[src/rtl/uart_pkg.sv]
// Shared definitions for the configurable UART receiver: parity modes,
// receiver state encoding and counter sizing.
package uart_pkg;

  // Parity modes selected by the PARITY parameter.
  localparam int PAR_NONE = 0;
  localparam int PAR_ODD  = 1;
  localparam int PAR_EVEN = 2;

  // Receiver state encoding (kept as plain constants for legacy tooling).
  localparam logic [2:0] ST_IDLE   = 3'd0;
  localparam logic [2:0] ST_START  = 3'd1;
  localparam logic [2:0] ST_DATA   = 3'd2;
  localparam logic [2:0] ST_PARITY = 3'd3;
  localparam logic [2:0] ST_STOP   = 3'd4;

  // Width of the per-bit clock counter; never narrower than one bit.
  function automatic int cnt_width(input int clk_per_bit);
    return (clk_per_bit > 1) ? $clog2(clk_per_bit) : 1;
  endfunction

endpackage

[src/rtl/uart_rx_sync.sv]
// Input conditioning for the UART receiver: a two-flop synchroniser for the
// asynchronous line, followed by a 3-deep history used for a 2-of-3 majority
// vote. Every flop resets to 1 so the idle-high line never looks like a start.
module uart_rx_sync (
  input  logic clk,
  input  logic rst,
  input  logic rx_i,
  output logic rx_sync_o,
  output logic rx_major_o
);

  logic       meta_q;
  logic       sync_q;
  logic [2:0] hist_q;

  // Two-flop synchroniser bringing the line into the clk domain.
  always_ff @(posedge clk or posedge rst) begin
    // NOTE: clocked state uses non-blocking assignments so every flop samples
    // the pre-edge value of its neighbour; blocking here would collapse the chain.
    if (rst) begin
      meta_q <= 1'b1;
      sync_q <= 1'b1;
    end else begin
      meta_q <= rx_i;
      sync_q <= meta_q;
    end
  end

  // Three most recent synchronised samples feeding the majority vote.
  always_ff @(posedge clk or posedge rst) begin
    if (rst) begin
      hist_q <= 3'b111;
    end else begin
      hist_q <= {hist_q[1:0], sync_q};
    end
  end

  assign rx_sync_o  = sync_q;
  assign rx_major_o = (hist_q[0] & hist_q[1]) |
                      (hist_q[0] & hist_q[2]) |
                      (hist_q[1] & hist_q[2]);

endmodule

[src/rtl/uart_rx_cfg.sv]
// Configurable UART receiver: DATA_BITS data bits (LSB first), optional odd or
// even parity, one or two stop bits. Each bit is judged by a 2-of-3 majority
// vote around its centre. Every character, good or bad, is delivered with a
// one-cycle o_valid strobe together with framing, parity and break flags.
module uart_rx_cfg
  import uart_pkg::*;
#(
  parameter int CLK_PER_BIT = 868,
  parameter int DATA_BITS   = 8,
  parameter int PARITY      = 0,
  parameter int STOP_BITS   = 1
) (
  input  logic                 clk,
  input  logic                 rst,
  input  logic                 i_rx,
  output logic [DATA_BITS-1:0] o_data,
  output logic                 o_valid,
  output logic                 o_busy,
  output logic                 o_frame_err,
  output logic                 o_parity_err,
  output logic                 o_break
);

  localparam int CNT_W = cnt_width(CLK_PER_BIT);
  localparam int IDX_W = $clog2(DATA_BITS + 1);
  localparam int HALF  = (CLK_PER_BIT - 1) / 2;

  localparam logic [CNT_W-1:0] CNT_HALF      = CNT_W'(HALF);
  localparam logic [CNT_W-1:0] CNT_FULL      = CNT_W'(CLK_PER_BIT - 1);
  localparam logic [IDX_W-1:0] IDX_LAST_DATA = IDX_W'(DATA_BITS - 1);
  localparam logic [IDX_W-1:0] IDX_LAST_STOP = IDX_W'(STOP_BITS - 1);

  // Conditioned line.
  logic rx_sync;
  logic rx_major;

  // Falling-edge detector on the synchronised line.
  logic rx_prev_q;
  logic fall_q;

  // Receiver state and datapath.
  logic [2:0]           state_q,      state_d;
  logic [CNT_W-1:0]     cnt_q,        cnt_d;
  logic [IDX_W-1:0]     idx_q,        idx_d;
  logic [DATA_BITS-1:0] shreg_q,      shreg_d;
  logic                 par_bit_q,    par_bit_d;
  logic                 frame_pend_q, frame_pend_d;
  logic                 stop0_low_q,  stop0_low_d;

  // Registered character outputs.
  logic [DATA_BITS-1:0] data_q,       data_d;
  logic                 valid_q,      valid_d;
  logic                 frame_err_q,  frame_err_d;
  logic                 par_err_q,    par_err_d;
  logic                 brk_q,        brk_d;

  // Helpers evaluated at the final stop sample.
  logic bit_tick;
  logic par_xor;
  logic parity_bad;
  logic first_stop_low;

  uart_rx_sync u_sync (
    .clk        (clk),
    .rst        (rst),
    .rx_i       (i_rx),
    .rx_sync_o  (rx_sync),
    .rx_major_o (rx_major)
  );

  // Registered 1->0 detector; a line held low produces no further pulses.
  always_ff @(posedge clk or posedge rst) begin
    if (rst) begin
      rx_prev_q <= 1'b1;
      fall_q    <= 1'b0;
    end else begin
      rx_prev_q <= rx_sync;
      fall_q    <= rx_prev_q & ~rx_sync;
    end
  end

  assign bit_tick = (cnt_q == CNT_FULL);
  assign par_xor  = (^shreg_q) ^ par_bit_q;

  // Odd parity expects an odd number of ones across data and parity bit.
  assign parity_bad = (PARITY == PAR_ODD)  ? ~par_xor :
                      (PARITY == PAR_EVEN) ?  par_xor : 1'b0;

  // With one stop bit the first stop sample is the one being taken now.
  assign first_stop_low = (idx_q == '0) ? ~rx_major : stop0_low_q;

  // Next-state logic: sampling schedule, data capture and character delivery.
  always_comb begin
    // NOTE: every signal written here is given a default first, so no branch
    // can leave one unassigned and infer a latch.
    state_d      = state_q;
    cnt_d        = cnt_q;
    idx_d        = idx_q;
    shreg_d      = shreg_q;
    par_bit_d    = par_bit_q;
    frame_pend_d = frame_pend_q;
    stop0_low_d  = stop0_low_q;
    data_d       = data_q;
    valid_d      = 1'b0;
    frame_err_d  = frame_err_q;
    par_err_d    = par_err_q;
    brk_d        = brk_q;

    case (state_q)
      ST_IDLE: begin
        cnt_d        = '0;
        idx_d        = '0;
        par_bit_d    = 1'b0;
        frame_pend_d = 1'b0;
        if (fall_q) begin
          state_d = ST_START;
        end
      end

      ST_START: begin
        if (cnt_q == CNT_HALF) begin
          cnt_d   = '0;
          // A start bit that is high again at its centre was only a glitch.
          state_d = rx_major ? ST_IDLE : ST_DATA;
        end else begin
          cnt_d = cnt_q + 1'b1;
        end
      end

      ST_DATA: begin
        if (bit_tick) begin
          cnt_d   = '0;
          shreg_d = {rx_major, shreg_q[DATA_BITS-1:1]};
          if (idx_q == IDX_LAST_DATA) begin
            idx_d   = '0;
            state_d = (PARITY != PAR_NONE) ? ST_PARITY : ST_STOP;
          end else begin
            idx_d = idx_q + 1'b1;
          end
        end else begin
          cnt_d = cnt_q + 1'b1;
        end
      end

      ST_PARITY: begin
        if (bit_tick) begin
          cnt_d     = '0;
          par_bit_d = rx_major;
          state_d   = ST_STOP;
        end else begin
          cnt_d = cnt_q + 1'b1;
        end
      end

      ST_STOP: begin
        if (bit_tick) begin
          cnt_d = '0;
          if (idx_q == '0) begin
            stop0_low_d = ~rx_major;
          end
          if (!rx_major) begin
            frame_pend_d = 1'b1;
          end
          if (idx_q == IDX_LAST_STOP) begin
            // Leave mid-stop-bit so the next start edge is caught in IDLE.
            idx_d       = '0;
            state_d     = ST_IDLE;
            valid_d     = 1'b1;
            data_d      = shreg_q;
            frame_err_d = frame_pend_q | ~rx_major;
            par_err_d   = parity_bad;
            brk_d       = (shreg_q == '0) &&
                          ((PARITY == PAR_NONE) || !par_bit_q) &&
                          first_stop_low;
          end else begin
            idx_d = idx_q + 1'b1;
          end
        end else begin
          cnt_d = cnt_q + 1'b1;
        end
      end

      default: begin
        state_d = ST_IDLE;
        cnt_d   = '0;
        idx_d   = '0;
      end
    endcase
  end

  // Receiver state and datapath registers.
  always_ff @(posedge clk or posedge rst) begin
    if (rst) begin
      state_q      <= ST_IDLE;
      cnt_q        <= '0;
      idx_q        <= '0;
      shreg_q      <= '0;
      par_bit_q    <= 1'b0;
      frame_pend_q <= 1'b0;
      stop0_low_q  <= 1'b0;
    end else begin
      state_q      <= state_d;
      cnt_q        <= cnt_d;
      idx_q        <= idx_d;
      shreg_q      <= shreg_d;
      par_bit_q    <= par_bit_d;
      frame_pend_q <= frame_pend_d;
      stop0_low_q  <= stop0_low_d;
    end
  end

  // Character outputs; held between strobes, cleared only by reset.
  always_ff @(posedge clk or posedge rst) begin
    if (rst) begin
      data_q      <= '0;
      valid_q     <= 1'b0;
      frame_err_q <= 1'b0;
      par_err_q   <= 1'b0;
      brk_q       <= 1'b0;
    end else begin
      data_q      <= data_d;
      valid_q     <= valid_d;
      frame_err_q <= frame_err_d;
      par_err_q   <= par_err_d;
      brk_q       <= brk_d;
    end
  end

  assign o_data       = data_q;
  assign o_valid      = valid_q;
  assign o_busy       = (state_q != ST_IDLE);
  assign o_frame_err  = frame_err_q;
  assign o_parity_err = par_err_q;
  assign o_break      = brk_q;

endmodule

[config.mk]
export PLATFORM = ihp-sg13g2
export DESIGN_NAME = uart_rx_cfg
export DESIGN_NICKNAME = d
export VERILOG_FILES = /design/src/rtl/uart_pkg.sv /design/src/rtl/uart_rx_sync.sv /design/src/rtl/uart_rx_cfg.sv
export SDC_FILE = /design/constraint.sdc
export NUM_CORES = 1
export LEC_CHECK = 0
export BUFFER_PORTS_ARGS = -buffer_cell sg13g2_buf_1
export CORE_MARGIN = 35
export CORE_UTILIZATION = 55
export CTS_BUF_LIST = sg13g2_buf_4
export DETAILED_ROUTE_END_ITERATION = 8
export PLACE_DENSITY = 0.81
export SLEW_MARGIN = 20
export SYNTH_ARGS = -nofsm -noshare
export SYNTH_HDL_FRONTEND = slang
export SYNTH_HIERARCHICAL = 1
export SYNTH_SLANG_ARGS = --single-unit
[constraint.sdc]
create_clock -name clk -period 1.4 [get_ports clk]
set_input_delay 0.21 -clock clk [delete_from_list [all_inputs] [get_ports clk]]
set_output_delay 0.21 -clock clk [all_outputs]
set_load 0.01 [all_outputs]
[ihp-sg13g2_excerpts/config.mk]
# Excerpt of ihp-sg13g2/config.mk
# The design's config.mk overrides what is set with ?=.
export DONT_USE_CELLS += \
sg13g2_lgcp_1 \
sg13g2_sighold \
sg13g2_slgcp_1 \
sg13g2_dfrbp_2
export IO_PLACER_V ?= Metal2
export IO_PLACER_H ?= Metal3
export MIN_ROUTING_LAYER    ?= Metal2
export MAX_ROUTING_LAYER    ?= Metal5
[ihp-sg13g2_excerpts/tech.lef]
# Excerpt of ihp-sg13g2/lef/sg13g2_tech.lef
LAYER Metal2
  TYPE ROUTING ;
  DIRECTION VERTICAL ;
  PITCH 0.48 ;
  WIDTH 0.20 ;
END Metal2
LAYER Metal3
  TYPE ROUTING ;
  DIRECTION HORIZONTAL ;
  PITCH 0.42 ;
  WIDTH 0.20 ;
END Metal3
LAYER Metal4
  TYPE ROUTING ;
  DIRECTION VERTICAL ;
  PITCH 0.48 ;
  WIDTH 0.20 ;
END Metal4
LAYER Metal5
  TYPE ROUTING ;
  DIRECTION HORIZONTAL ;
  PITCH 0.42 ;
  WIDTH 0.20 ;
END Metal5
# Excerpt of ihp-sg13g2/lef/sg13g2_stdcell.lef
SITE CoreSite
  CLASS CORE ;
  SIZE 0.48 BY 3.78 ;
END CoreSite
[ihp-sg13g2_excerpts/setRC.tcl]
# Excerpt of ihp-sg13g2/setRC.tcl
# Resistance in kohm and capacitance in pF, per um of wire. Final timing uses extracted values instead.
set_layer_rc -layer Metal2 -resistance 2.53519E-03 -capacitance 1.69121E-04
set_layer_rc -layer Metal3 -resistance 1.54329E-03 -capacitance 1.82832E-04
set_layer_rc -layer Metal4 -resistance 6.31424E-04 -capacitance 1.66454E-04
set_layer_rc -layer Metal5 -resistance 6.84051E-04 -capacitance 8.57431E-05
set_wire_rc -signal -resistance 2.07259E-03 -capacitance 1.73072E-04
set_wire_rc -clock -resistance 2.48603E-03 -capacitance 1.44812E-04
[ihp-sg13g2_excerpts/cells.lib]
/* Parts of the Liberty data used for synthesis and timing (excerpt, values as in the source). It
   holds, for a selection of cell families, the type with the most instances after synthesis of run
   1. It also covers part of the worst setup path after synthesis of run 1. Delay tables are given
   for some arcs of that path, cut to the rows and columns near its slews and loads. Further tables
   are examples, with their first few index points only. Other cells, attributes and tables are
   omitted. */
/* ihp-sg13g2/lib/sg13g2_stdcell_typ_1p20V_25C.lib */
library (sg13g2_stdcell_typ_1p20V_25C) {
  delay_model : table_lookup;
  capacitive_load_unit (1,pf);
  leakage_power_unit : "1pW";
  time_unit : "1ns";
  voltage_unit : "1V";
  nom_temperature : 25;
  nom_voltage : 1.2;
  operating_conditions (sg13g2_stdcell_typ_1p20V_25C) {
    process : 1;
    temperature : 25;
    voltage : 1.2;
  }
  power_lut_template (POWER_7x7ds1) {
    variable_1 : input_transition_time;
    variable_2 : total_output_net_capacitance;
  }
  lu_table_template (TIMING_DELAY_7x7ds1) {
    variable_1 : input_net_transition;
    variable_2 : total_output_net_capacitance;
  }
  power_lut_template (passive_POWER_7x1ds1) {
    variable_1 : input_transition_time;
  }
  cell (sg13g2_buf_4) {
    area : 14.5152;
    pin (X) {
      direction : "output";
      function : "A";
      max_capacitance : 1.2;
      timing () {
        related_pin : "A";
        timing_sense : positive_unate;
        timing_type : combinational;
        cell_fall (TIMING_DELAY_7x7ds1) {
          index_1 ("0.0186, 0.0966");
          index_2 ("0.001, 0.0936");
          values ( \
            "0.0624446, 0.126646", \
            "0.0998451, 0.165055" \
          );
        }
      }
    }
    pin (A) {
      direction : "input";
      capacitance : 0.00370215;
    }
  }
  cell (sg13g2_dfrbpq_1) {
    area : 48.9888;
    cell_leakage_power : 510.516;
    pin (Q) {
      direction : "output";
      function : "IQ";
      max_capacitance : 0.3;
      timing () {
        related_pin : "CLK";
        timing_sense : non_unate;
        timing_type : rising_edge;
        cell_rise (TIMING_DELAY_7x7ds1) {
          index_1 ("0.0186, 0.0966");
          index_2 ("0.001, 0.0234, 0.039");
          values ( \
            "0.156312, 0.221556, 0.264872", \
            "0.193883, 0.259702, 0.303134" \
          );
        }
      }
    }
    pin (CLK) {
      direction : "input";
      capacitance : 0.00276968;
      internal_power () {
        rise_power (passive_POWER_7x1ds1) {
          index_1 ("0.0186, 0.0966");
          values ( \
            "0.0110468, 0.0106605" \
          );
        }
      }
    }
    pin (D) {
      direction : "input";
      capacitance : 0.00141962;
    }
    pin (RESET_B) {
      direction : "input";
      capacitance : 0.00508666;
    }
    ff (IQ,IQN) {
      clear : "RESET_B'";
      clocked_on : "CLK";
      next_state : "D";
    }
  }
  cell (sg13g2_inv_1) {
    area : 5.4432;
    cell_leakage_power : 63.0032;
    pin (Y) {
      direction : "output";
      function : "!(A)";
      max_capacitance : 0.3;
    }
    pin (A) {
      direction : "input";
      capacitance : 0.00286745;
    }
  }
  cell (sg13g2_mux2_1) {
    area : 18.144;
    cell_leakage_power : 246.339;
    pin (X) {
      direction : "output";
      function : "(!S*A0)+(S*A1)";
      max_capacitance : 0.3;
      internal_power () {
        related_pin : "S";
        rise_power (POWER_7x7ds1) {
          index_1 ("0.0186, 0.0966");
          index_2 ("0.001, 0.0234, 0.039");
          values ( \
            "0.00907677, 0.00945737, 0.00948487", \
            "0.00898543, 0.00934673, 0.00940513" \
          );
        }
      }
    }
    pin (A0) {
      direction : "input";
      capacitance : 0.00278055;
    }
    pin (A1) {
      direction : "input";
      capacitance : 0.00288461;
    }
    pin (S) {
      direction : "input";
      capacitance : 0.00505031;
    }
  }
  cell (sg13g2_nand4_1) {
    area : 10.8864;
    pin (Y) {
      direction : "output";
      function : "!(A*B*C*D)";
      max_capacitance : 0.3;
      timing () {
        related_pin : "D";
        timing_sense : negative_unate;
        timing_type : combinational;
        cell_fall (TIMING_DELAY_7x7ds1) {
          index_1 ("0.0186, 0.0966, 0.174");
          index_2 ("0.001, 0.0234");
          values ( \
            "0.0829563, 0.26089", \
            "0.108794, 0.289985", \
            "0.1265, 0.313436" \
          );
        }
      }
    }
    pin (A) {
      direction : "input";
      capacitance : 0.00287103;
    }
    pin (B) {
      direction : "input";
      capacitance : 0.00301034;
    }
    pin (C) {
      direction : "input";
      capacitance : 0.00302907;
    }
    pin (D) {
      direction : "input";
      capacitance : 0.00299934;
    }
  }
  cell (sg13g2_nor3_2) {
    area : 16.3296;
    pin (Y) {
      direction : "output";
      function : "!(A+B+C)";
      max_capacitance : 0.6;
      timing () {
        related_pin : "A";
        timing_sense : negative_unate;
        timing_type : combinational;
        cell_rise (TIMING_DELAY_7x7ds1) {
          index_1 ("0.0186, 0.0966");
          index_2 ("0.001, 0.0468");
          values ( \
            "0.0698204, 0.274513", \
            "0.0948904, 0.301871" \
          );
        }
      }
    }
    pin (A) {
      direction : "input";
      capacitance : 0.00575969;
    }
    pin (B) {
      direction : "input";
      capacitance : 0.0057518;
    }
    pin (C) {
      direction : "input";
      capacitance : 0.00557185;
    }
  }
}
# == Word level (Yosys, flattened, before mapping) ==
# Index checks and enable logic that the tools add are counted.
# totals
register_bits,45
in_bits,3
output_inout_bits,13
word_cells,80
# classes
add_sub_neg,2
eq_ne,15
mux,24
bitwise_logic,10
reduce_logical,14
# ops
operator,count
3-bit 2-to-1 mux,7
10-bit 2-to-1 mux,2
10-bit case mux with 2 select lines,1
4-bit 2-to-1 mux,4
2-bit inequality test (second input constant),8
3-bit case mux with 5 select lines,1
4-bit case mux with 3 select lines,1
10-bit by 1-bit adder with 10-bit output (second input constant),1
10-bit == test (second input constant),1
10-bit by 9-bit == test with 1-bit output (second input constant),1
3-bit AND reduction,3
8-bit zero test,1
7-bit AND reduction,1
3-bit by 2-bit == test with 1-bit output (second input constant),2
1-bit 2-to-1 mux,6
4-bit by 1-bit adder with 4-bit output (second input constant),1
1-bit bitwise AND,4
4-bit by 3-bit == test with 1-bit output (second input constant),1
4-bit zero test,1
2-bit AND reduction,2
3-bit by 1-bit == test with 1-bit output (second input constant),1
3-bit == test (second input constant),1
3-bit zero test,1
1-bit NOT,3
other kinds (8),10

# == Depth between registers and ports, before layout ==
# Gate-level depths: netlist of run 1.
# logic_depth
ltp_word,6
depth_mapped,6
mapped_depth_nobuf,6

# == Modules after synthesis ==
# Netlist of run 1, hierarchy kept.
# modules_own_cells
mod,instances,cells_each,area_per_inst_um2,seq_area_each_um2
uart_rx_cfg,1,190,3548.9,1910.6
uart_rx_sync,1,10,283.0,244.9

# == Least setup slack after synthesis of run 1 ==
# Ideal clock, no wire load.
# synth_path
path_type,flip-flop to flip-flop
startpoint,register cnt_q[6]
endpoint,"register frame_err_q, in the netlist o_frame_err"
setup_ns,0.122
arrival_ns,0.961
t_required_ns,1.278
setup_slack_ns,0.317
stages_incl_launch_ff,7
path_buffers,2
synth_period_minus_slack_ns,1.083
cell_sequence,dfrbpq_1 > nor2b_2 > nand4_1 > buf_4 > nor3_2 > buf_8 > mux2_1
# synth_between
elab_chain_cells,2
# synth_rtl
element,line_no,rtl
"start, declared",uart_rx_cfg.sv:43,"logic [CNT_W-1:0] cnt_q, cnt_d;"
"start signal, assigned",uart_rx_cfg.sv:203,cnt_q <= cnt_d;
10-bit == test,uart_rx_cfg.sv:82,assign bit_tick = (cnt_q == CNT_FULL);
3-bit AND reduction (no line),-,
"end signal, assigned",uart_rx_cfg.sv:223,frame_err_q <= frame_err_d;
"end, declared",uart_rx_cfg.sv:53,"logic frame_err_q, frame_err_d;"
# No other way between the ends.
# A chain may end at the register's enable or synchronous reset.

# == Final worst setup path of run 1 ==
# layout_path
startpoint,register cnt_q[0]
endpoint,register shreg_q[4]
# layout_between
elab_chain_cells,2
# layout_rtl
element,line_no,rtl
10-bit == test,uart_rx_cfg.sv:82,
2-bit AND reduction (no line),-,
"end signal, assigned",uart_rx_cfg.sv:205,shreg_q <= shreg_d;
"end, declared",uart_rx_cfg.sv:45,"logic [DATA_BITS-1:0] shreg_q, shreg_d;"
# No other way between the ends.

# == Use of the excerpt's cells after synthesis of run 1 ==
# synth_cells_by_type
cell_type,count,area_um2
dfrbpq_1,44,2155.5
mux2_1,17,308.4
inv_1,15,81.6
nand4_1,8,87.1
buf_4,3,43.5
nor3_2,1,16.3
types not in the excerpt (28),112,1139.3
total,200,3831.9

# == Worst setup path after synthesis of run 1, arc by arc ==
# Ideal clock, no wire load.
# synth_launch
path_type,flip-flop to flip-flop
launch_clk_at_ns,0.0000
# synth_path_arcs
cell_type,pins,edges,input_slew_ns,load_pF,cell_delay_ns
dfrbpq_1,CLK->Q,rise->rise,0.0000,0.0203,0.2034
nor2b_2,B_N->Y,rise->rise,0.0911,0.0057,0.1277
nand4_1,D->Y,rise->fall,0.0501,0.0036,0.1138
buf_4,A->X,fall->fall,0.0852,0.0246,0.1110
nor3_2,A->Y,fall->rise,0.0355,0.0138,0.1326
buf_8,A->X,rise->rise,0.1301,0.0473,0.1229
mux2_1,S->X,rise->fall,0.0413,0.0014,0.1496
# synth_capture
arrival_ns,0.9609
t_required_ns,1.2781
setup_slack_ns,0.3172

==> reports/qor.csv, run 1 <==
metric,value,unit
Metal4 Track Usage GR,0,
reg2reg end,shreg_q[4],
hold path cells,2,
Tmin final,1259,ps
Peak VDD IR,9195,uV
Max clock buf depth,2,
cell taking the most area after synthesis,dfrbpq_1,
worst hold path endpoint,u_sync/meta_q,
first-pass GRT wire length,9439,um
CP Buf/Inv Count,1,
sequential cell area fraction in the yosys report,0.5625,
Synth Instances,200,
post-synth top area share,0.5625,
CP Cell Sequence,and2_2 > and4_1 > nand4_1 > buf_1 > mux2_1,
Num CTS Buffers,9,
GR Metal2 Demand/Resource,0.07893,
FMAX,794.2,MHz
via count,1518,
leakage power,175.3,nW
layout cell share with drive strength beyond 1,0.07917,
count of state elements after synthesis,44,
hold_buf cts,0,
DPL Wire Length,4511,um
clock slew at reported path FFs,50,ps
IO buf count,14,
H-Tree Depth,3,
Syn. warnings,4,
synth top area cells,"dfrbpq_1 (56%), mux2_1 (8.0%), nand2_1 (2.5%)",
Finished Core Util,0.6290,
DRT antenna net count,0,
P&R area growth vs syn,8.191,%
CP arrival,1360,ps
min-delay src,i_rx,
Nets,241,
final setup skew,7.960,ps
WP data required,1510,ps
die width,153.5,um
Slew headroom,0.8930,
HP Class,input pin to flop,
Final setup viols,0,
Power Total,2.537,mW
Root Driver,buf_4,
Die Ht,153.5,um
Synth Area per Inst,19.16,um^2
power per cell area,611.8,nW/um^2
GRT Util Overall,0.03443,
Remaining DRCs,0,
Synth Flop Type,dfrbpq_1,
CTS tree,built,
Final Max Tran Viols,0,
worst reg2reg startpoint,cnt_q[0],
pins over their fanout limit,0,
Post-synth top cells,"dfrbpq_1 (44), mux2_1 (17), inv_1 (15), nand2_1 (13), nor2_1 (13)",
Register Area,2156,um^2
Critical Path Source Type,flop,
Worst Setup Path Type,flop to flop,
CORE AREA,6592,um^2
1st-pass router iterations,4,
area of the multi-input gates,1461,um^2
# rows,21,
overall routed net length,5816,um
"Largest stage delay, worst path",250,ps
post-CTS sizing,0,
Post-Synthesis Cell Area,3832,um^2
CP Max Fanout,8,
Synth cell types,34,
"Max stage delay cell, worst path",and4_1,
die footprint,23550,um^2
most common cell in the netlist,dfrbpq_1,
GP Congestion,0.4733,
Fillers,315,
CP Capture Type,flop,
antenna violations before repair,0,
clk sink count,44,
largest net degree at the start of global routing,9,
RSZ-0062 raised after global routing,false,
"Hold Vio Cnt, Final",0,
CP top delay family,simple AND/OR/NAND/NOR gates,
initial core utilization,0.5813,
pin slew with the least headroom to its limit,268.4,ps
Setup Buffers After CTS,0,
post-layout instance area,4146,um^2
I/O pin count,16,
grt peak-use layer,Metal2,
DR WL/cell,24.23,um
fin crit share,0.8994,
Starting DRT DRC Count,87,
status,"complete, no violations",
Clock Latency Late Sink,230,ps
TAP cells,0,
GR Util Metal3,0.06049,
worst reg-to-reg path cell count,5,
Post-DP Area,3977,um^2
vias in the first global route,1569,
total gr overflow,0,
# diodes,0,
drt via density,6.325,
Reg2Reg Setup Slack,140,ps
WHS,92.18,ps
TNS Setup,0,ps
Syn Nets,203,
max-cap viol count,0,
==> registers in the layout, summed over array words and instances, names as in the netlist <==
| signal | flops |
|---|---|
| u_sync/meta_q | 1 |
| state_q | 3 |
| fall_q | 1 |
| o_valid | 1 |
| frame_pend_q | 1 |
| o_break | 1 |
| cnt_q | 10 |
| rx_prev_q | 1 |
| u_sync/rx_sync_o | 1 |
| shreg_q | 8 |
| o_data | 8 |
| u_sync/hist_q | 3 |
| o_frame_err | 1 |
| idx_q | 4 |
==> worst max path at each step <==
| stage | depth (start not counted) | startpoint | endpoint |
|---|---|---|---|
| 2_1_floorplan | 1 | rst | cnt_q[0] |
| 3_3_place_gp | 5 | cnt_q[0] | o_data[7] |
| 3_5_place_dp | 5 | cnt_q[0] | o_data[7] |
| 4_1_cts | 5 | cnt_q[0] | o_data[7] |
| 5_1_grt | 5 | state_q[1] | o_data[7] |
| 6_report | 5 | cnt_q[0] | shreg_q[4] |
==> kinds of logic (layout without fill, tap and decap cells) <==
group                  after synthesis  after routing  share of synthesized area
flip-flops                          44             44                     0.5625
other                                1              1                   0.001894
buffers and inverters               25             65                    0.05445
AND/OR/NAND/NOR                     78             78                     0.1946
multiplexers                        18             18                    0.08570
XOR/XNOR                            11             11                    0.04167
AO/OA/AOI/OAI                       23             23                    0.05916
==> final cells by class <==
| class | instances | area share |
|---|---|---|
| clock buffer | 9 | 0.03151 |
| timing repair buffer | 37 | 0.06958 |
| sequential | 44 | 0.5199 |
| inverter | 15 | 0.01969 |
| tie | 1 | 0.001751 |
| clock inverter | 4 | 0.005252 |
| multi-input combinational | 130 | 0.3523 |
==> cells in the final DEF (no fill, tap or decap), types with 8 or more instances in the layout <==
master	n
buf_1	34
o21ai_1	10
nand2_1	13
nor2_1	13
mux2_1	17
inv_1	19
buf_4	9
nand3_1	9
dfrbpq_1	44
nand4_1	8
nor3_1	8
==> metrics by stage <==
stage / setup slack (ps) / instances
2_1_floorplan: 303.5 / 200
3_5_place_dp: 74.68 / 225
3_3_place_gp: 144.6 / 225
6_report: 140.8 / 240
5_1_grt: 57.47 / 240
4_1_cts: 66.13 / 238
==> power by group <==
group,internal [mW],total [mW],switching (mW)
Clock,0.245,0.516,0.271
Combinational,0.0739,0.170,0.0963
Sequential,1.80,1.85,0.0537
==> worst register-to-register path: cells and delay by family, from the launching register on <==
kind	cells	stage delay (ps)
flip-flops	1	230
AND/OR/NAND/NOR	3	530
buffers and inverters	1	200
multiplexers	1	180
==> layer usage <==
layer	wire, um	up-vias
Metal5	0	-
Metal4	180	0
Metal3	2681	43
Metal2	2954	671
Metal1	-	804
No activity file was read; power rests on OpenSTA's default activity.
==> inputs of run 2 (changes only) <==
--- a/config.mk
+++ b/config.mk
@@ -7,10 +7,11 @@
 export LEC_CHECK = 0
 export BUFFER_PORTS_ARGS = -buffer_cell sg13g2_buf_1
 export CORE_MARGIN = 35
-export CORE_UTILIZATION = 55
+export CORE_UTILIZATION = 40
 export CTS_BUF_LIST = sg13g2_buf_4
 export DETAILED_ROUTE_END_ITERATION = 8
-export PLACE_DENSITY = 0.81
+export HOLD_SLACK_MARGIN = 0.12
+export PLACE_DENSITY = 0.63
 export SLEW_MARGIN = 20
 export SYNTH_ARGS = -nofsm -noshare
 export SYNTH_HDL_FRONTEND = slang
==> reports/qor.csv, run 2 (synthesized netlist as in run 1, its figures left out) <==
metric,value,unit,change
status,"complete, no violations",,
Worst Setup Path Type,flop to flop,,
Clock Latency Late Sink,220,ps,about the same
H-Tree Depth,3,,unchanged
P&R area growth vs syn,8.239,%,about the same
Final setup viols,0,,unchanged
1st-pass router iterations,4,,unchanged
# diodes,0,,unchanged
Reg2Reg Setup Slack,140,ps,about the same
"commonest non-fill, non-tap cell in the layout",dfrbpq_1,,
die footprint,28180,um^2,+20%
final setup skew,5.653,ps,-2.308 ps
HP Class,flop to flop,,
largest net degree at the start of global routing,9,,unchanged
hold path cells,0,,-2
DPL Wire Length,4317,um,-4.3%
first-pass GRT wire length,9432,um,about the same
pin slew with the least headroom to its limit,262.3,ps,-6.032 ps
reg2reg end,idx_q[3],,
Nets,240,,-0.41%
pins over their fanout limit,0,,unchanged
Slew headroom,0.8954,,+0.002406
# rows,25,,+19%
DR WL/cell,23.73,um,-2.1%
antenna violations before repair,0,,unchanged
Starting DRT DRC Count,49,,-44%
Num CTS Buffers,9,,unchanged
vias in the first global route,1551,,-1.1%
I/O pin count,16,,unchanged
Final Max Tran Viols,0,,unchanged
layout cell share with drive strength beyond 1,0.07950,,+0.0003312
max-cap viol count,0,,unchanged
CP Capture Type,flop,,
Remaining DRCs,0,,unchanged
overall routed net length,5672,um,-2.5%
fin crit share,0.9000,,about the same
IO buf count,14,,unchanged
worst reg-to-reg path cell count,6,,+1
CTS tree,built,,
Critical Path Source Type,flop,,
drt via density,6.201,,-2.0%
RSZ-0062 raised after global routing,false,,
worst hold path endpoint,u_sync/rx_sync_o,,
DRT antenna net count,0,,unchanged
CORE AREA,9208,um^2,+40%
"Hold Vio Cnt, Final",0,,unchanged
via count,1482,,-2.4%
clk sink count,44,,unchanged
Peak VDD IR,6466,uV,-30%
GP Congestion,0.4686,,-0.99%
power per cell area,609.8,nW/um^2,-0.33%
"commonest non-fill, non-tap cells in the layout","dfrbpq_1 (44), buf_1 (32), inv_1 (19)",,
die width,167.9,um,+9.4%
total gr overflow,0,,unchanged
Max clock buf depth,2,,unchanged
CP arrival,1340,ps,-20 ps
"Most flops, register",cnt_q,,
clock slew at reported path FFs,50,ps,about the same
leakage power,333.8,nW,+90%
CP Max Fanout,6,,-2
GRT Util Overall,0.02877,,-0.005662
FMAX,793.6,MHz,about the same
Power Total,2.529,mW,-0.29%
initial core utilization,0.4162,,-0.1652
WP data required,1480,ps,-30 ps
TAP cells,0,,unchanged
min-delay src,u_sync/meta_q,,
Largest register FFs,10,,unchanged
Root Driver,buf_4,,
Die Ht,167.9,um,+9.4%
TNS Setup,0,ps,unchanged
Tmin final,1260,ps,+0.8940 ps
worst reg2reg startpoint,cnt_q[6],,
==> run 2: changes by cell type in the layout (fill, tap and decap cells not counted) <==
| cell | previous run | this run |
|---|---|---|
| buf_1 | 34 | 32 |
| dlygate4sd3_1 | 0 | 1 |
==> run 2: layout make-up <==
class / instances / area (um^2)
Tie cell: 1 / 7.258
Sequential cell: 44 / 2156
Inverter: 15 / 81.65
Clock inverter: 4 / 21.77
Multi-Input combinational cell: 130 / 1461
Fill cell: 548 / 5060
Timing Repair Buffer: 36 / 290.3
Clock buffer: 9 / 130.6
==> run 2: how the worst max path moves through the flow <==
stage | from | endpoint | slack [ps] | cells after the start
6_report | cnt_q[6] | idx_q[3] | 140 | 6
3_3_place_gp | cnt_q[6] | o_data[7] | 150 | 5
3_5_place_dp | cnt_q[6] | o_data[7] | 110 | 5
5_1_grt | state_q[1] | o_data[7] | 60 | 5
4_1_cts | cnt_q[6] | o_data[7] | 70 | 5
2_1_floorplan | rst | cnt_q[0] | 300 | 1
==> run 2: per-layer routing <==
layer / global-route usage / vias to the layer above / wire length (um)
Metal2: 0.06801 / 660 / 2821
Metal5: 0 / - / 0
Metal4: 0 / 0 / 135
Metal1: - / 800 / -
Metal3: 0.04890 / 22 / 2715
==> run 2: what timing repair did <==
| action | CTS | global route |
|---|---|---|
| hold endpoints to repair | 1 | 0 |
| setup buffers | 0 | 2 |
| hold buffers | 1 | 0 |
| endpoints found under the setup margin | 0 | 4 |
| gates resized for setup | 0 | 0 |
==> run 2: metrics by stage <==
step / cell area (um^2) / instances / worst slack (ps) / hold slack, ps / util
2_1_floorplan: 3832 / 200 / 303.5 / 183.6 / -
3_3_place_gp: 3963 / 223 / 151.2 / 190.9 / 0.4303
3_5_place_dp: 3963 / 223 / 114.6 / 187.3 / 0.4303
4_1_cts: 4131 / 237 / 69.27 / 202.3 / 0.4487
5_1_grt: 4148 / 239 / 58.17 / 204.1 / 0.4504
6_report: 4148 / 239 / 140.0 / 200.0 / 0.4504
==> run 2: where the power goes <==
part           internal (mW)  switching [mW]
Clock                  0.245           0.266
Sequential              1.80          0.0521
Combinational         0.0749          0.0941
Total                   2.12           0.412
==> run 2: worst max-delay path, cell delays in order, from the launching register on <==
cell	delay, ps
dfrbpq_1	240
nor2b_2	140
nand4_1	120
buf_2	120
buf_1	80
or4_2	250
a221oi_1	170
==> inputs of run 3 (changes only) <==
--- a/config.mk
+++ b/config.mk
@@ -12,6 +12,7 @@
 export DETAILED_ROUTE_END_ITERATION = 8
 export HOLD_SLACK_MARGIN = 0.12
 export PLACE_DENSITY = 0.63
+export REMOVE_ABC_BUFFERS = 1
 export SLEW_MARGIN = 20
 export SYNTH_ARGS = -nofsm -noshare
 export SYNTH_HDL_FRONTEND = slang
==> reports/qor.csv, run 3 (synthesized netlist as in run 1, its figures left out) <==
metric,value,unit,change
I/O pin count,16,,unchanged
via count,1465,,-1.1%
"Hold Vio Cnt, Final",0,,unchanged
GP Congestion,0.4672,,-0.30%
hold_buf cts,1,,unchanged
Root Driver,buf_4,,
RSZ-0062 raised after global routing,false,,
Clock Latency Late Sink,220,ps,about the same
power per cell area,610.6,nW/um^2,+0.14%
post-layout instance area,4148,um^2,unchanged
IO buf count,14,,unchanged
largest net degree at the start of global routing,9,,unchanged
Remaining DRCs,0,,unchanged
CTS tree,built,,
Starting DRT DRC Count,51,,+4.1%
Power Internal,2.118,mW,about the same
NetSw,0.4141,mW,+0.42%
Worst Setup Path Type,flop to flop,,
Reg2Reg Setup Slack,160,ps,+20 ps
Final Max Tran Viols,0,,unchanged
drt via density,6.155,,-0.73%
clock slew at reported path FFs,40,ps,about the same
post-CTS sizing,0,,unchanged
pins over their fanout limit,0,,unchanged
number of instances in the placed design,224,,+0.45%
leakage power,332.4,nW,-0.41%
1st-pass router iterations,4,,unchanged
FMAX,808.0,MHz,+1.8%
Max clock buf depth,2,,unchanged
# rows,25,,unchanged
"Most flops, register",cnt_q,,
die footprint,28180,um^2,unchanged
CORE AREA,9208,um^2,unchanged
layout cell share with drive strength beyond 1,0.08403,,+0.004536
pin slew with the least headroom to its limit,323.0,ps,+60.66 ps
Largest register FFs,10,,unchanged
Setup Buffers After CTS,0,,unchanged
final setup skew,3.894,ps,-1.759 ps
Peak VDD IR,3805,uV,-41%
P&R area growth vs syn,8.239,%,unchanged
H-Tree Depth,3,,unchanged
GRT Util Overall,0.02925,,+0.0004800
DR WL/cell,23.81,um,+0.31%
TNS Setup,0,ps,unchanged
Reg power frac,0.728,,-0.003
WHS,199.7,ps,-0.2550 ps
Critical Path Source Type,flop,,
Final setup viols,0,,unchanged
die width,167.9,um,unchanged
first-pass GRT wire length,9374,um,-0.61%
"Max stage delay cell, worst path",dfrbpq_1,,
clock power share,0.202,,about the same
WP data required,1510,ps,+30 ps
CP Cell Sequence,nor2b_2 > nand4_1 > buf_2 > nor3_2 > buf_8 > mux2_1,,
"Largest stage delay, worst path",240,ps,about the same
DPL Wire Length,4344,um,+0.63%
clk sink count,44,,unchanged
CP Max Fanout,8,,+2
initial core utilization,0.4162,,unchanged
CP Capture Type,flop,,
vias in the first global route,1566,,+0.97%
antenna violations before repair,0,,unchanged
# diodes,0,,unchanged
Nets,239,,-0.42%
"commonest non-fill, non-tap cells in the layout","dfrbpq_1 (44), buf_1 (30), inv_1 (19)",,
DRT antenna net count,0,,unchanged
status,"complete, no violations",,
TAP cells,0,,unchanged
total gr overflow,0,,unchanged
HP Class,flop to flop,,
switch share,0.1635,,+0.0004578
Num CTS Buffers,9,,unchanged
overall routed net length,5666,um,-0.11%
CP arrival,1350,ps,about the same
Comb pwr share,0.069,,+0.002
Tmin final,1238,ps,-22.45 ps
Post-DP Area,3979,um^2,+0.41%
final cell count without fillers,238,,-0.42%
Slew headroom,0.8712,,-0.02419
"commonest non-fill, non-tap cell in the layout",dfrbpq_1,,
max-cap viol count,0,,unchanged
fin crit share,0.8840,,-0.01603
Die Ht,167.9,um,unchanged
## run 3: cell types whose count changed in the layout (fill, tap and decap cells not counted)
cell   before  now
buf_1      32   30
buf_4       9   10
## run 3: metal layers
layer	vias to the layer above	GRT usage	wire length, um
Metal4	2	0	21
Metal3	11	0.04817	2715
Metal5	-	0	2
Metal1	802	-	-
Metal2	650	0.07110	2926
## run 3: critical path: cells and delay by family, from the launching register on
| family | cells | cell delay [ps] |
|---|---|---|
| buffers and inverters | 2 | 280 |
| DFF | 1 | 240 |
| and+or+nand+nor | 3 | 450 |
| muxes | 1 | 160 |
## run 3: layout make-up
class | instances | area (um^2)
Timing Repair Buffer | 35 | 290.3
Tie cell | 1 | 7.258
Fill cell | 556 | 5060
Multi-Input combinational cell | 130 | 1461
Clock inverter | 4 | 21.77
Sequential cell | 44 | 2156
Inverter | 15 | 81.65
Clock buffer | 9 | 130.6
## run 3: final timing paths
kind                                from  depth (start not counted)          endpoint
max in group asynchronous            rst                          4          idx_q[1]
hold reg to reg            u_sync/meta_q                          0  u_sync/rx_sync_o
hold / removal             u_sync/meta_q                          0  u_sync/rx_sync_o
setup / recovery                cnt_q[6]                          6         o_data[0]
setup reg to reg                cnt_q[6]                          6         o_data[0]
min in group asynchronous            rst                          2     u_sync/meta_q
## run 3: power groups by stage
stage / Combinational [mW] / Clock, mW / Sequential, mW
6_report: 0.175 / 0.513 / 1.84
5_1_grt: 0.198 / 0.575 / 1.85
4_1_cts: 0.178 / 0.534 / 1.85
3_5_place_dp: 0.175 / 0 / 1.87
3_3_place_gp: 0.175 / 0 / 1.87
2_1_floorplan: 0.124 / 0 / 1.86
## run 3: stage by stage
step / utilization / power (mW) / worst slack (ps)
2_1_floorplan: - / 1.987 / 32.69
3_3_place_gp: 0.4321 / 2.043 / 192.4
3_5_place_dp: 0.4321 / 2.041 / 161.5
4_1_cts: 0.4504 / 2.557 / 155.4
5_1_grt: 0.4504 / 2.624 / 87.37
6_report: 0.4504 / 2.533 / 162.4
